<file path="src/rtl/debounce_sync.sv">
// debounce_sync: synchronises a raw, bouncing board input and turns it into a
// clean level with one-cycle rise/fall pulses. A saturating glitch counter
// records how many pending transitions were abandoned because the input
// reversed before it had been stable long enough.
//
// state        | meaning
// -------------+-----------------------------------------------------------
// S_LOW        | level_out = 0, input stable low, counter idle at 0
// S_RISE_WAIT  | input seen high, counting stable-high cycles toward a rise
// S_HIGH       | level_out = 1, input stable high, counter idle at 0
// S_FALL_WAIT  | input seen low, counting stable-low cycles toward a fall
//
// Latency: if raw_in changes just after edge E0 and then holds, level_out
// changes at edge E0 + SYNC_STAGES + DEBOUNCE_CYCLES + 1. One edge is spent
// capturing the change in the first sync flop, SYNC_STAGES-1 more edges
// carry it to s, one edge moves the FSM into the WAIT state, and
// DEBOUNCE_CYCLES further edges complete the count.

module debounce_sync #(
  parameter int SYNC_STAGES     = 2,
  parameter int DEBOUNCE_CYCLES = 16,
  parameter int CNT_W           = 5
) (
  input  logic       clk,
  input  logic       rst_n,
  input  logic       raw_in,
  output logic       level_out,
  output logic       rise_pulse,
  output logic       fall_pulse,
  output logic [7:0] glitch_cnt
);

  // Terminal count: the WAIT state completes on the edge that observes this.
  localparam logic [CNT_W-1:0] CNT_LAST   = CNT_W'(DEBOUNCE_CYCLES - 1);
  localparam logic [7:0]       GLITCH_MAX = 8'hFF;

  typedef enum logic [1:0] {
    S_LOW       = 2'd0,
    S_RISE_WAIT = 2'd1,
    S_HIGH      = 2'd2,
    S_FALL_WAIT = 2'd3
  } state_t;

  // ---------------------------------------------------------------------
  // Synchroniser
  // ---------------------------------------------------------------------
  logic [SYNC_STAGES-1:0] sync_q;
  logic [SYNC_STAGES-1:0] sync_d;
  logic                   s;

  // Shift raw_in into the chain; bit 0 is the metastability-exposed flop.
  always_comb begin
    sync_d = {sync_q[SYNC_STAGES-2:0], raw_in};
  end

  // Synchroniser flops, cleared by reset so the FSM starts from a known low.
  always_ff @(posedge clk or negedge rst_n) begin
    if (!rst_n) begin
      sync_q <= '0;
    end else begin
      sync_q <= sync_d;
    end
  end

  // Only the last stage is safe to use; raw_in never reaches the FSM directly.
  assign s = sync_q[SYNC_STAGES-1];

  // ---------------------------------------------------------------------
  // Debounce FSM
  // ---------------------------------------------------------------------
  state_t           state_q, state_d;
  logic [CNT_W-1:0] cnt_q,   cnt_d;
  logic             level_q, level_d;
  logic             rise_q,  rise_d;
  logic             fall_q,  fall_d;
  logic [7:0]       glitch_q, glitch_d;
  logic [7:0]       glitch_inc;

  // Saturating increment used when a pending transition is abandoned.
  always_comb begin
    glitch_inc = (glitch_q == GLITCH_MAX) ? glitch_q : glitch_q + 8'd1;
  end

  // Next-state logic. Pulses default low so they last exactly one cycle.
  always_comb begin
    state_d  = state_q;
    cnt_d    = cnt_q;
    level_d  = level_q;
    rise_d   = 1'b0;
    fall_d   = 1'b0;
    glitch_d = glitch_q;
    case (state_q)
      S_LOW: begin
        cnt_d = '0;
        if (s) begin
          state_d = S_RISE_WAIT;
        end
      end
      S_RISE_WAIT: begin
        if (!s) begin
          // Bounce: abandon the rise; the next attempt restarts from zero.
          state_d  = S_LOW;
          cnt_d    = '0;
          glitch_d = glitch_inc;
        end else if (cnt_q == CNT_LAST) begin
          state_d = S_HIGH;
          cnt_d   = '0;
          level_d = 1'b1;
          rise_d  = 1'b1;
        end else begin
          cnt_d = cnt_q + CNT_W'(1);
        end
      end
      S_HIGH: begin
        cnt_d = '0;
        if (!s) begin
          state_d = S_FALL_WAIT;
        end
      end
      S_FALL_WAIT: begin
        if (s) begin
          state_d  = S_HIGH;
          cnt_d    = '0;
          glitch_d = glitch_inc;
        end else if (cnt_q == CNT_LAST) begin
          state_d = S_LOW;
          cnt_d   = '0;
          level_d = 1'b0;
          fall_d  = 1'b1;
        end else begin
          cnt_d = cnt_q + CNT_W'(1);
        end
      end
      default: begin
        state_d = S_LOW;
        cnt_d   = '0;
        level_d = 1'b0;
      end
    endcase
  end

  // FSM state, counter and all outputs are registered together.
  always_ff @(posedge clk or negedge rst_n) begin
    if (!rst_n) begin
      state_q  <= S_LOW;
      cnt_q    <= '0;
      level_q  <= 1'b0;
      rise_q   <= 1'b0;
      fall_q   <= 1'b0;
      glitch_q <= 8'd0;
    end else begin
      state_q  <= state_d;
      cnt_q    <= cnt_d;
      level_q  <= level_d;
      rise_q   <= rise_d;
      fall_q   <= fall_d;
      glitch_q <= glitch_d;
    end
  end

  assign level_out  = level_q;
  assign rise_pulse = rise_q;
  assign fall_pulse = fall_q;
  assign glitch_cnt = glitch_q;

  // ---------------------------------------------------------------------
  // Invariants
  // ---------------------------------------------------------------------
  a_pulses_exclusive: assert property (@(posedge clk) disable iff (!rst_n)
    !(rise_q && fall_q));

  a_cnt_bounded: assert property (@(posedge clk) disable iff (!rst_n)
    cnt_q <= CNT_LAST);

  a_cnt_idle_zero: assert property (@(posedge clk) disable iff (!rst_n)
    (state_q == S_LOW || state_q == S_HIGH) |-> (cnt_q == '0));

  a_level_matches_state: assert property (@(posedge clk) disable iff (!rst_n)
    (state_q == S_HIGH) |-> level_q);

endmodule

</file>
<file path="config.mk">
export PLATFORM = asap7
export DESIGN_NAME = debounce_sync
export DESIGN_NICKNAME = d
export VERILOG_FILES = /design/src/rtl/debounce_sync.sv
export SDC_FILE = /design/constraint.sdc
export NUM_CORES = 1
export LEC_CHECK = 0
export BUFFER_PORTS_ARGS = -buffer_cell BUFx4_ASAP7_75t_R
export CELL_PAD_IN_SITES_DETAIL_PLACEMENT = 0
export CELL_PAD_IN_SITES_GLOBAL_PLACEMENT = 2
export CORE_UTILIZATION = 24
export CORNER = TC
export DETAILED_ROUTE_END_ITERATION = 16
export GPL_TIMING_DRIVEN = 0
export PLACE_DENSITY = 0.61
export SLEW_MARGIN = 25
export SYNTH_ARGS = -nofsm -noshare
export SYNTH_HDL_FRONTEND = slang
export SYNTH_SLANG_ARGS = --single-unit
</file>
<file path="constraint.sdc">
# times in ps, capacitances in fF
create_clock -name clk -period 760 [get_ports clk]
set_clock_uncertainty 20 [all_clocks]
set_input_delay 76 -clock clk [delete_from_list [all_inputs] [get_ports clk]]
set_output_delay 76 -clock clk [all_outputs]
set_load 1 [all_outputs]
</file>
==> results of run 1 <==
==> logic make-up after synthesis <==
logic type	synth area share [%]
DFF	58.23
and+or+nand+nor	18.25
other	0.3359
AOI/OAI and AO/OA	7.167
buffers and inverters	5.711
xor gates and xnor gates	10.30
==> worst paths after layout <==
check | slack (ps) | end | cells after the start
worst max register to register | 490 | glitch_cnt[6] | 4
worst max-delay path | 484 | glitch_cnt[0] | 2
max in group asynchronous | 690 | sync_q[0] | 1
worst min-delay path | 11 | glitch_cnt[7] | 1
min in group clk | 13 | sync_q[0] | 1
worst min register to register | 26 | sync_q[1] | 1
==> registers in the layout, indices dropped and copies added, names as in the netlist <==
signal	flops
cnt_q	5
fall_pulse	1
glitch_cnt	8
level_out	1
rise_pulse	1
state_q	2
sync_q	2
==> metal layers <==
layer  vias to the layer above  wire [microns]  GRT usage, %
M4                          11              15         1.313
M1                         296               -             -
M3                          34              93         5.652
M7                           -               0             0
M2                         426              74         5.822
M6                           0               0             0
M5                           0               8         1.566
==> area by class of cell <==
type,instances,area [sq um]
clock buffer,3,0.2187
tap,52,1.516
timing repair buffer,13,1.327
fill,257,34.26
inverter,17,0.7436
tie,20,0.8748
sequential,20,7.582
multi-input combinational,42,4.651
==> placed cells by master (no fill, tap or decap), types with 2 or more instances in the layout <==
cell type and n:
NOR2x1_ASAP7_75t_R 3, DFFASRHQNx1_ASAP7_75t_R 20, OA21x2_ASAP7_75t_R 2, OAI21x1_ASAP7_75t_R 2
TIEHIx1_ASAP7_75t_R 20, OR3x1_ASAP7_75t_R 3, INVx1_ASAP7_75t_R 17, BUFx2_ASAP7_75t_R 3
OR4x1_ASAP7_75t_R 4, XNOR2x1_ASAP7_75t_R 4, NAND2x1_ASAP7_75t_R 3, XOR2x2_ASAP7_75t_R 2
XNOR2x2_ASAP7_75t_R 2, BUFx4_ASAP7_75t_R 13, AND3x1_ASAP7_75t_R 6, AOI21x1_ASAP7_75t_R 2
AND2x2_ASAP7_75t_R 5
==> stage by stage <==
stage	worst slack (ps)	utilization, %
final	484.1	33.05
after floorplan	499.3	-
after CTS	482.5	33.05
after detailed placement	489.5	32.62
after global placement	490.1	32.62
after global routing	476.2	33.05
==> power breakdown <==
part / internal (W) / switching, W
registers: 0.0000292 / 0.00000662
clock network: 0.00000414 / 0.00000892
logic: 0.0000132 / 0.00000977
==> impl_metrics.xml, run 1 <==
<?xml version="1.0" encoding="UTF-8"?>
<metrics>
  <group name="floorplanning">
    <metric name="fp.dieH" unit="microns">9.365</metric>
    <metric name="fp.dieW" unit="microns">9.365</metric>
    <metric name="fp.dieArea" unit="sq um">87.70</metric>
    <metric name="initial_core_utilization" unit="%">25.44</metric>
    <metric name="row_count" unit="">26</metric>
    <metric name="ios" unit="">14</metric>
    <metric name="core_area" unit="sq um">51.18</metric>
  </group>
  <group name="routing">
    <metric name="drt-total-wl" unit="microns">192</metric>
    <metric name="detailroute.via_count" unit="">767</metric>
    <metric name="iter_0_drt_violations" unit="">12</metric>
    <metric name="detail_route.vias_per_cell" unit="">4.593</metric>
    <metric name="wl_per_cell" unit="microns">1.150</metric>
    <metric name="ant_nets" unit="">0</metric>
    <metric name="route.detailed.drc" unit="">0</metric>
    <metric name="drt_pass1_iterations" unit="">2</metric>
  </group>
  <group name="yosys">
    <metric name="synthTopCellsByArea" unit="">DFFASRHQNx1_ASAP7_75t_R (58%), INVx1_ASAP7_75t_R (5.7%), XNOR2x1_ASAP7_75t_R (5.4%)</metric>
    <metric name="synthArstFlopShare" unit="%">100.0</metric>
    <metric name="share_of_the_synthesized_area_in_the_top_cell_type" unit="%">58.23</metric>
    <metric name="ys_ff_latch" unit="">20</metric>
    <metric name="synthCells" unit="">80</metric>
    <metric name="synthMostInstantiatedCell" unit="">DFFASRHQNx1_ASAP7_75t_R</metric>
    <metric name="ys_dominant_reg_cell" unit="">DFFASRHQNx1_ASAP7_75t_R</metric>
    <metric name="yosys_warnings" unit="">1</metric>
    <metric name="post_synth_instance_area" unit="sq um">13.02</metric>
    <metric name="synth_cell_type_count" unit="">19</metric>
    <metric name="yosys-top-cells-count" unit="">DFFASRHQNx1_ASAP7_75t_R (20), INVx1_ASAP7_75t_R (17), AND3x1_ASAP7_75t_R (6)</metric>
    <metric name="netlist.top_cell.by_area" unit="">DFFASRHQNx1_ASAP7_75t_R</metric>
    <metric name="synth_area_per_inst" unit="sq um">0.1628</metric>
    <metric name="synth_seq_area_share" unit="%">58.23</metric>
  </group>
  <group name="setup_path">
    <metric name="critical_path.top_delay_family" unit="">flip-flops</metric>
    <metric name="crit_path_end_kind" unit="">output port</metric>
    <metric name="required" unit="ps">664</metric>
    <metric name="crit_path_cell_trace" unit="">INVx1 &gt; BUFx4</metric>
    <metric name="critPathLaunchType" unit="">flip-flop</metric>
    <metric name="crit_start" unit="">glitch_cnt[0]</metric>
    <metric name="crit_buf_inv" unit="">2</metric>
    <metric name="worst_path_largest_cell_delay" unit="ps">81</metric>
    <metric name="worst-endpoint-arrival" unit="ps">180</metric>
    <metric name="worstReg2RegStart" unit="">state_q[1]</metric>
    <metric name="critical_path.slowest_cell" unit="">DFFASRHQNx1_ASAP7_75t_R</metric>
    <metric name="crit_type" unit="">reg -&gt; out</metric>
    <metric name="crit_path_max_fanout" unit="">4</metric>
  </group>
  <group name="cells_and_area">
    <metric name="area_growth" unit="%">29.90</metric>
    <metric name="layout.cell_area.non_filler" unit="sq um">16.91</metric>
    <metric name="final_net_count" unit="">120</metric>
    <metric name="drive_above_1_share" unit="%">26.96</metric>
    <metric name="insertedDiodeCount" unit="">0</metric>
    <metric name="stdcell_count" unit="">167</metric>
  </group>
  <group name="run_status">
    <metric name="run_status" unit="">completed</metric>
  </group>
  <group name="placed_design">
    <metric name="place_area" unit="sq um">16.69</metric>
    <metric name="buffer_ports.inserted" unit="">13</metric>
    <metric name="detailed_place_hpwl" unit="microns">143.2</metric>
    <metric name="place_congestion" unit="">0.4785</metric>
    <metric name="dpl.cell_count" unit="">164</metric>
  </group>
  <group name="clock_tree">
    <metric name="clock_root_buffer" unit="">BUFx2_ASAP7_75t_R</metric>
    <metric name="post_cts_resized" unit="">0</metric>
    <metric name="clock_tree_sinks" unit="">20</metric>
    <metric name="cts_made_buffers" unit="">3</metric>
    <metric name="cts.clk_slew.worst_paths" unit="ps">32</metric>
    <metric name="ctsHtreeMaxLevel" unit="">1</metric>
    <metric name="ctsHoldBuffers" unit="">0</metric>
    <metric name="clock_path_buffers" unit="">2</metric>
    <metric name="cts_tree" unit="">done</metric>
    <metric name="worstSkewPairLatency" unit="ps">45</metric>
    <metric name="cts_setup_buffers" unit="">0</metric>
  </group>
  <group name="sta">
    <metric name="timing_worst_slew_pin_value" unit="ps">60.54</metric>
    <metric name="setup_repair_after_global_routing_missed_its_margin" unit="">false</metric>
    <metric name="post-route-period-util" unit="%">36.30</metric>
    <metric name="finalWorstPathRequiredPeriod" unit="ps">275.9</metric>
    <metric name="max_freq" unit="GHz">3.625</metric>
    <metric name="fin_hold_ws" unit="ps">11.08</metric>
    <metric name="setup_violations" unit="">0</metric>
    <metric name="finalSetupTns" unit="ps">0</metric>
    <metric name="slew_headroom" unit="%">81.08</metric>
    <metric name="report.final.slew_viol_count" unit="">0</metric>
    <metric name="report.final.hold_viol_count" unit="">0</metric>
  </group>
  <group name="power_and_ir_drop">
    <metric name="design_power_total" unit="W">0.00007186</metric>
    <metric name="power_leakage" unit="nW">10.67</metric>
    <metric name="powerDensity" unit="nW/um^2">4249</metric>
    <metric name="vdd_drop_max" unit="mV">0.5931</metric>
  </group>
  <group name="worst_hold_path">
    <metric name="hold_class" unit="">in -&gt; async</metric>
  </group>
  <group name="grt">
    <metric name="grtUsageTotal" unit="%">2.921</metric>
    <metric name="gr-total-overflow" unit="">0</metric>
    <metric name="global_route_wire_length_before_repair" unit="microns">323</metric>
    <metric name="grt_pass1_vias" unit="">738</metric>
    <metric name="grt_start_max_net_pins" unit="">21</metric>
  </group>
  <group name="flow_run">
    <metric name="max_cap_violations" unit="">0</metric>
  </group>
</metrics>
Note: power is estimated with default switching activity, not from simulation.
==> run 2, diff against run 1 <==
--- a/config.mk
+++ b/config.mk
@@ -5,6 +5,7 @@
 export SDC_FILE = /design/constraint.sdc
 export NUM_CORES = 1
 export LEC_CHECK = 0
+export ABC_AREA = 1
 export BUFFER_PORTS_ARGS = -buffer_cell BUFx4_ASAP7_75t_R
 export CELL_PAD_IN_SITES_DETAIL_PLACEMENT = 0
 export CELL_PAD_IN_SITES_GLOBAL_PLACEMENT = 2
@@ -12,7 +13,7 @@
 export CORNER = TC
 export DETAILED_ROUTE_END_ITERATION = 16
 export GPL_TIMING_DRIVEN = 0
-export PLACE_DENSITY = 0.61
+export PLACE_DENSITY = 0.62
 export SLEW_MARGIN = 25
 export SYNTH_ARGS = -nofsm -noshare
 export SYNTH_HDL_FRONTEND = slang
==> constraint.sdc (replaced) <==
# times in ps, capacitances in fF
create_clock -name clk -period 260 [get_ports clk]
set_clock_uncertainty 20 [all_clocks]
set_input_delay 26 -clock clk [delete_from_list [all_inputs] [get_ports clk]]
set_output_delay 26 -clock clk [all_outputs]
set_load 1 [all_outputs]
==> run 2 against run 1 <==
Wire length rose by 21%; power rose to 3.5 times the previous value; design area rose by 18%; register-to-register slack got worse by 480 ps; sequential power rose to 2.7 times the previous value; count of clock-buffer cells in the layout did not move; die area rose by 13%; sequential share of layout area fell by 7.0 points; combinational power rose to 5.2 times the previous value; critical path type is now reg -> reg; largest power group is now combinational logic.
==> impl_metrics.xml, run 2 <==
<?xml version="1.0" encoding="UTF-8"?>
<metrics>
  <group name="sta">
    <metric name="setup_violations" unit="">0</metric>
    <metric name="report.final.slew_viol_count" unit="">0</metric>
    <metric name="slew_headroom" unit="%">71.52</metric>
    <metric name="fin_hold_ws" unit="ps">1.252</metric>
    <metric name="max_freq" unit="GHz">4.057</metric>
    <metric name="setup_repair_after_global_routing_missed_its_margin" unit="">false</metric>
    <metric name="layout_setup_ws" unit="ps">13.52</metric>
    <metric name="timing_worst_slew_pin_value" unit="ps">91.14</metric>
    <metric name="post-route-period-util" unit="%">94.80</metric>
    <metric name="report.final.hold_viol_count" unit="">0</metric>
    <metric name="finalWorstPathRequiredPeriod" unit="ps">246.5</metric>
  </group>
  <group name="grt">
    <metric name="gr-total-overflow" unit="">0</metric>
    <metric name="global_route_wire_length_before_repair" unit="microns">422</metric>
    <metric name="grt_pass1_vias" unit="">956</metric>
    <metric name="grtUsageTotal" unit="%">3.345</metric>
    <metric name="grt_start_max_net_pins" unit="">21</metric>
  </group>
  <group name="routing">
    <metric name="drt-total-wl" unit="microns">232</metric>
    <metric name="drt_pass1_iterations" unit="">3</metric>
    <metric name="ant_nets" unit="">0</metric>
    <metric name="route.detailed.drc" unit="">0</metric>
    <metric name="detail_route.vias_per_cell" unit="">4.309</metric>
    <metric name="wl_per_cell" unit="microns">1.121</metric>
    <metric name="iter_0_drt_violations" unit="">15</metric>
    <metric name="detailroute.via_count" unit="">892</metric>
  </group>
  <group name="power_and_ir_drop">
    <metric name="clock_power_share" unit="%">15.5</metric>
    <metric name="power_switching" unit="W">0.00009422</metric>
    <metric name="pwr-share-seq" unit="%">37.9</metric>
    <metric name="design_power_total" unit="W">0.0002533</metric>
    <metric name="intPower" unit="W">0.0001591</metric>
    <metric name="vdd_drop_max" unit="mV">3.045</metric>
    <metric name="powerDensity" unit="nW/um^2">12650</metric>
    <metric name="p_sw_share" unit="%">37.19</metric>
    <metric name="combinationalPowerShare" unit="%">46.6</metric>
    <metric name="power_leakage" unit="nW">13.18</metric>
  </group>
  <group name="setup_path">
    <metric name="critical_path.top_delay_family" unit="">simple AND/OR/NAND/NOR gates</metric>
    <metric name="required" unit="ps">271</metric>
    <metric name="worst-endpoint-arrival" unit="ps">257</metric>
    <metric name="crit_path_cell_trace" unit="">XNOR2x1 &gt; NAND2x2 &gt; INVx5 &gt; NAND2x2 &gt; NOR2x2 &gt; NOR2x2</metric>
    <metric name="timing.reg2reg.setup_slack" unit="ps">14</metric>
    <metric name="reg2reg_depth" unit="">6</metric>
    <metric name="crit_type" unit="">reg -&gt; reg</metric>
    <metric name="critPathLaunchType" unit="">flip-flop</metric>
    <metric name="worstReg2RegStart" unit="">sync_q[1]</metric>
    <metric name="r2r_end" unit="">glitch_cnt[6]</metric>
    <metric name="worst_path_largest_cell_delay" unit="ps">72</metric>
    <metric name="crit_path_end_kind" unit="">flip-flop</metric>
    <metric name="crit_path_max_fanout" unit="">6</metric>
    <metric name="critical_path.slowest_cell" unit="">DFFASRHQNx1_ASAP7_75t_R</metric>
    <metric name="crit_buf_inv" unit="">1</metric>
  </group>
  <group name="clock_tree">
    <metric name="worstSkewPairLatency" unit="ps">46</metric>
    <metric name="cts_tree" unit="">done</metric>
    <metric name="cts.clk_slew.worst_paths" unit="ps">34</metric>
    <metric name="ctsHtreeMaxLevel" unit="">1</metric>
    <metric name="clock_root_buffer" unit="">BUFx2_ASAP7_75t_R</metric>
    <metric name="clock_tree_sinks" unit="">20</metric>
    <metric name="cts_made_buffers" unit="">3</metric>
    <metric name="clock_path_buffers" unit="">2</metric>
  </group>
  <group name="cells_and_area">
    <metric name="area_growth" unit="%">31.89</metric>
    <metric name="drive_above_1_share" unit="%">30.87</metric>
    <metric name="final_core_util" unit="%">32.43</metric>
    <metric name="stdcell_count" unit="">207</metric>
    <metric name="final_net_count" unit="">154</metric>
    <metric name="most-common-layout-cells" unit="">NOR2x1_ASAP7_75t_R (20), DFFASRHQNx1_ASAP7_75t_R (20), TIEHIx1_ASAP7_75t_R (20)</metric>
    <metric name="largest_register_ffs" unit="">8</metric>
    <metric name="insertedDiodeCount" unit="">0</metric>
  </group>
  <group name="floorplanning">
    <metric name="fp.dieH" unit="microns">9.952</metric>
    <metric name="fp.dieW" unit="microns">9.952</metric>
    <metric name="ios" unit="">14</metric>
    <metric name="row_count" unit="">29</metric>
    <metric name="fp.dieArea" unit="sq um">99.04</metric>
    <metric name="initial_core_utilization" unit="%">24.59</metric>
    <metric name="core_area" unit="sq um">61.73</metric>
  </group>
  <group name="yosys">
    <metric name="synthTopCellsByArea" unit="">DFFASRHQNx1_ASAP7_75t_R (50%), NOR2x1_ASAP7_75t_R (12%), INVx1_ASAP7_75t_R (5.2%)</metric>
    <metric name="synth_area_per_inst" unit="sq um">0.1446</metric>
    <metric name="yosys_warnings" unit="">1</metric>
    <metric name="ys_ff_latch" unit="">20</metric>
    <metric name="synthArstFlopShare" unit="%">100.0</metric>
    <metric name="netlist.top_cell.by_area" unit="">DFFASRHQNx1_ASAP7_75t_R</metric>
    <metric name="post_synth_instance_area" unit="sq um">15.18</metric>
    <metric name="yosys-top-cells-count" unit="">DFFASRHQNx1_ASAP7_75t_R (20), NOR2x1_ASAP7_75t_R (20), INVx1_ASAP7_75t_R (18)</metric>
    <metric name="synth_cell_type_count" unit="">19</metric>
    <metric name="synth_seq_area_share" unit="%">49.95</metric>
    <metric name="synthCells" unit="">105</metric>
    <metric name="share_of_the_synthesized_area_in_the_top_cell_type" unit="%">49.95</metric>
    <metric name="ys_dominant_reg_cell" unit="">DFFASRHQNx1_ASAP7_75t_R</metric>
  </group>
  <group name="worst_hold_path">
    <metric name="hold_class" unit="">in -&gt; async</metric>
  </group>
  <group name="placed_design">
    <metric name="placement.setup.worst_slack" unit="ps">-11.80</metric>
    <metric name="buffer_ports.inserted" unit="">13</metric>
    <metric name="detailed_place_hpwl" unit="microns">174</metric>
    <metric name="place_congestion" unit="">0.4871</metric>
    <metric name="dpl.cell_count" unit="">195</metric>
  </group>
  <group name="flow_run">
    <metric name="max_cap_violations" unit="">0</metric>
  </group>
  <group name="run_status">
    <metric name="run_status" unit="">completed</metric>
  </group>
</metrics>
run 2: changes by cell type after synthesis, sizes merged, moves of 4 or more:
cell | previous run | this run
NOR2 | 3 | 22
NAND2 | 3 | 11
XNOR2 | 6 | 1
OR3 | 4 | 0
OR4 | 4 | 0
run 2: tightest hold or removal path: stages:
cell	delay (ps)
BUFx2_ASAP7_75t_R	13
BUFx4_ASAP7_75t_R	21
BUFx2_ASAP7_75t_R	46
run 2: power by group through the flow:
stage	Sequential, W	Clock, W	Combinational, W
floorplan	0.000100	0	0.0000794
global route	0.0000975	0.0000435	0.000125
CTS	0.0000973	0.0000408	0.000116
detailed placement	0.000103	0	0.000107
global placement	0.000102	0	0.000107
finish	0.0000960	0.0000392	0.000118
run 2: final cells by class:
cell class | count | area (sq um)
timing repair buffer | 22 | 2.041
fill | 298 | 41.71
inverter | 20 | 0.9477
tie | 20 | 0.8748
clock buffer | 3 | 0.2187
sequential | 20 | 7.582
tap | 58 | 1.691
multi-input combinational | 64 | 6.663
run 2: repair_timing:
| item | 4_1_cts | 5_1_grt |
|---|---|---|
| hold endpoints to repair | 21 | 0 |
| setup buffers | 3 | 1 |
| pin swaps | 1 | 1 |
| hold buffers | 5 | 0 |
| resized for setup | 0 | 1 |
| setup endpoints to repair | 5 | 3 |
run 2: cells by family after synthesis:
family / after synthesis / synth area share [%]
AO/OA/AOI/OAI: 15 / 10.57
buffers and inverters: 20 / 6.244
AND/OR/NAND/NOR: 43 / 26.42
XOR/XNOR: 6 / 6.532
flip-flops: 20 / 49.95
other: 1 / 0.2882
run 2: stage by stage:
| stage | area, sq um | TNS (ps) |
|---|---|---|
| floorplan | 16.01 | 0 |
| global placement | 19.03 | -33.05 |
| detailed placement | 19.03 | -41.33 |
| CTS | 19.87 | 0 |
| global route | 20.02 | 0 |
| finish | 20.02 | 0 |
run 2: per-layer routing:
layer	up-vias	routed length (microns)	global-route usage (%)
M1	378	-	-
M6	0	0	0
M5	0	6	1.381
M3	24	114	6.571
M2	482	96	7.068
M7	-	0	0
M4	8	14	1.323
run 2: worst max path at each step:
stage / start / slack (ps) / depth (start not counted) / to
after floorplan: state_q[1] / 7 / 5 / glitch_cnt[0]
after global placement: state_q[1] / -10 / 5 / glitch_cnt[0]
after detailed placement: state_q[1] / -12 / 5 / glitch_cnt[0]
after CTS: cnt_q[0] / 6 / 6 / state_q[1]
after global routing: cnt_q[0] / 1 / 6 / state_q[1]
final: sync_q[1] / 14 / 6 / glitch_cnt[6]
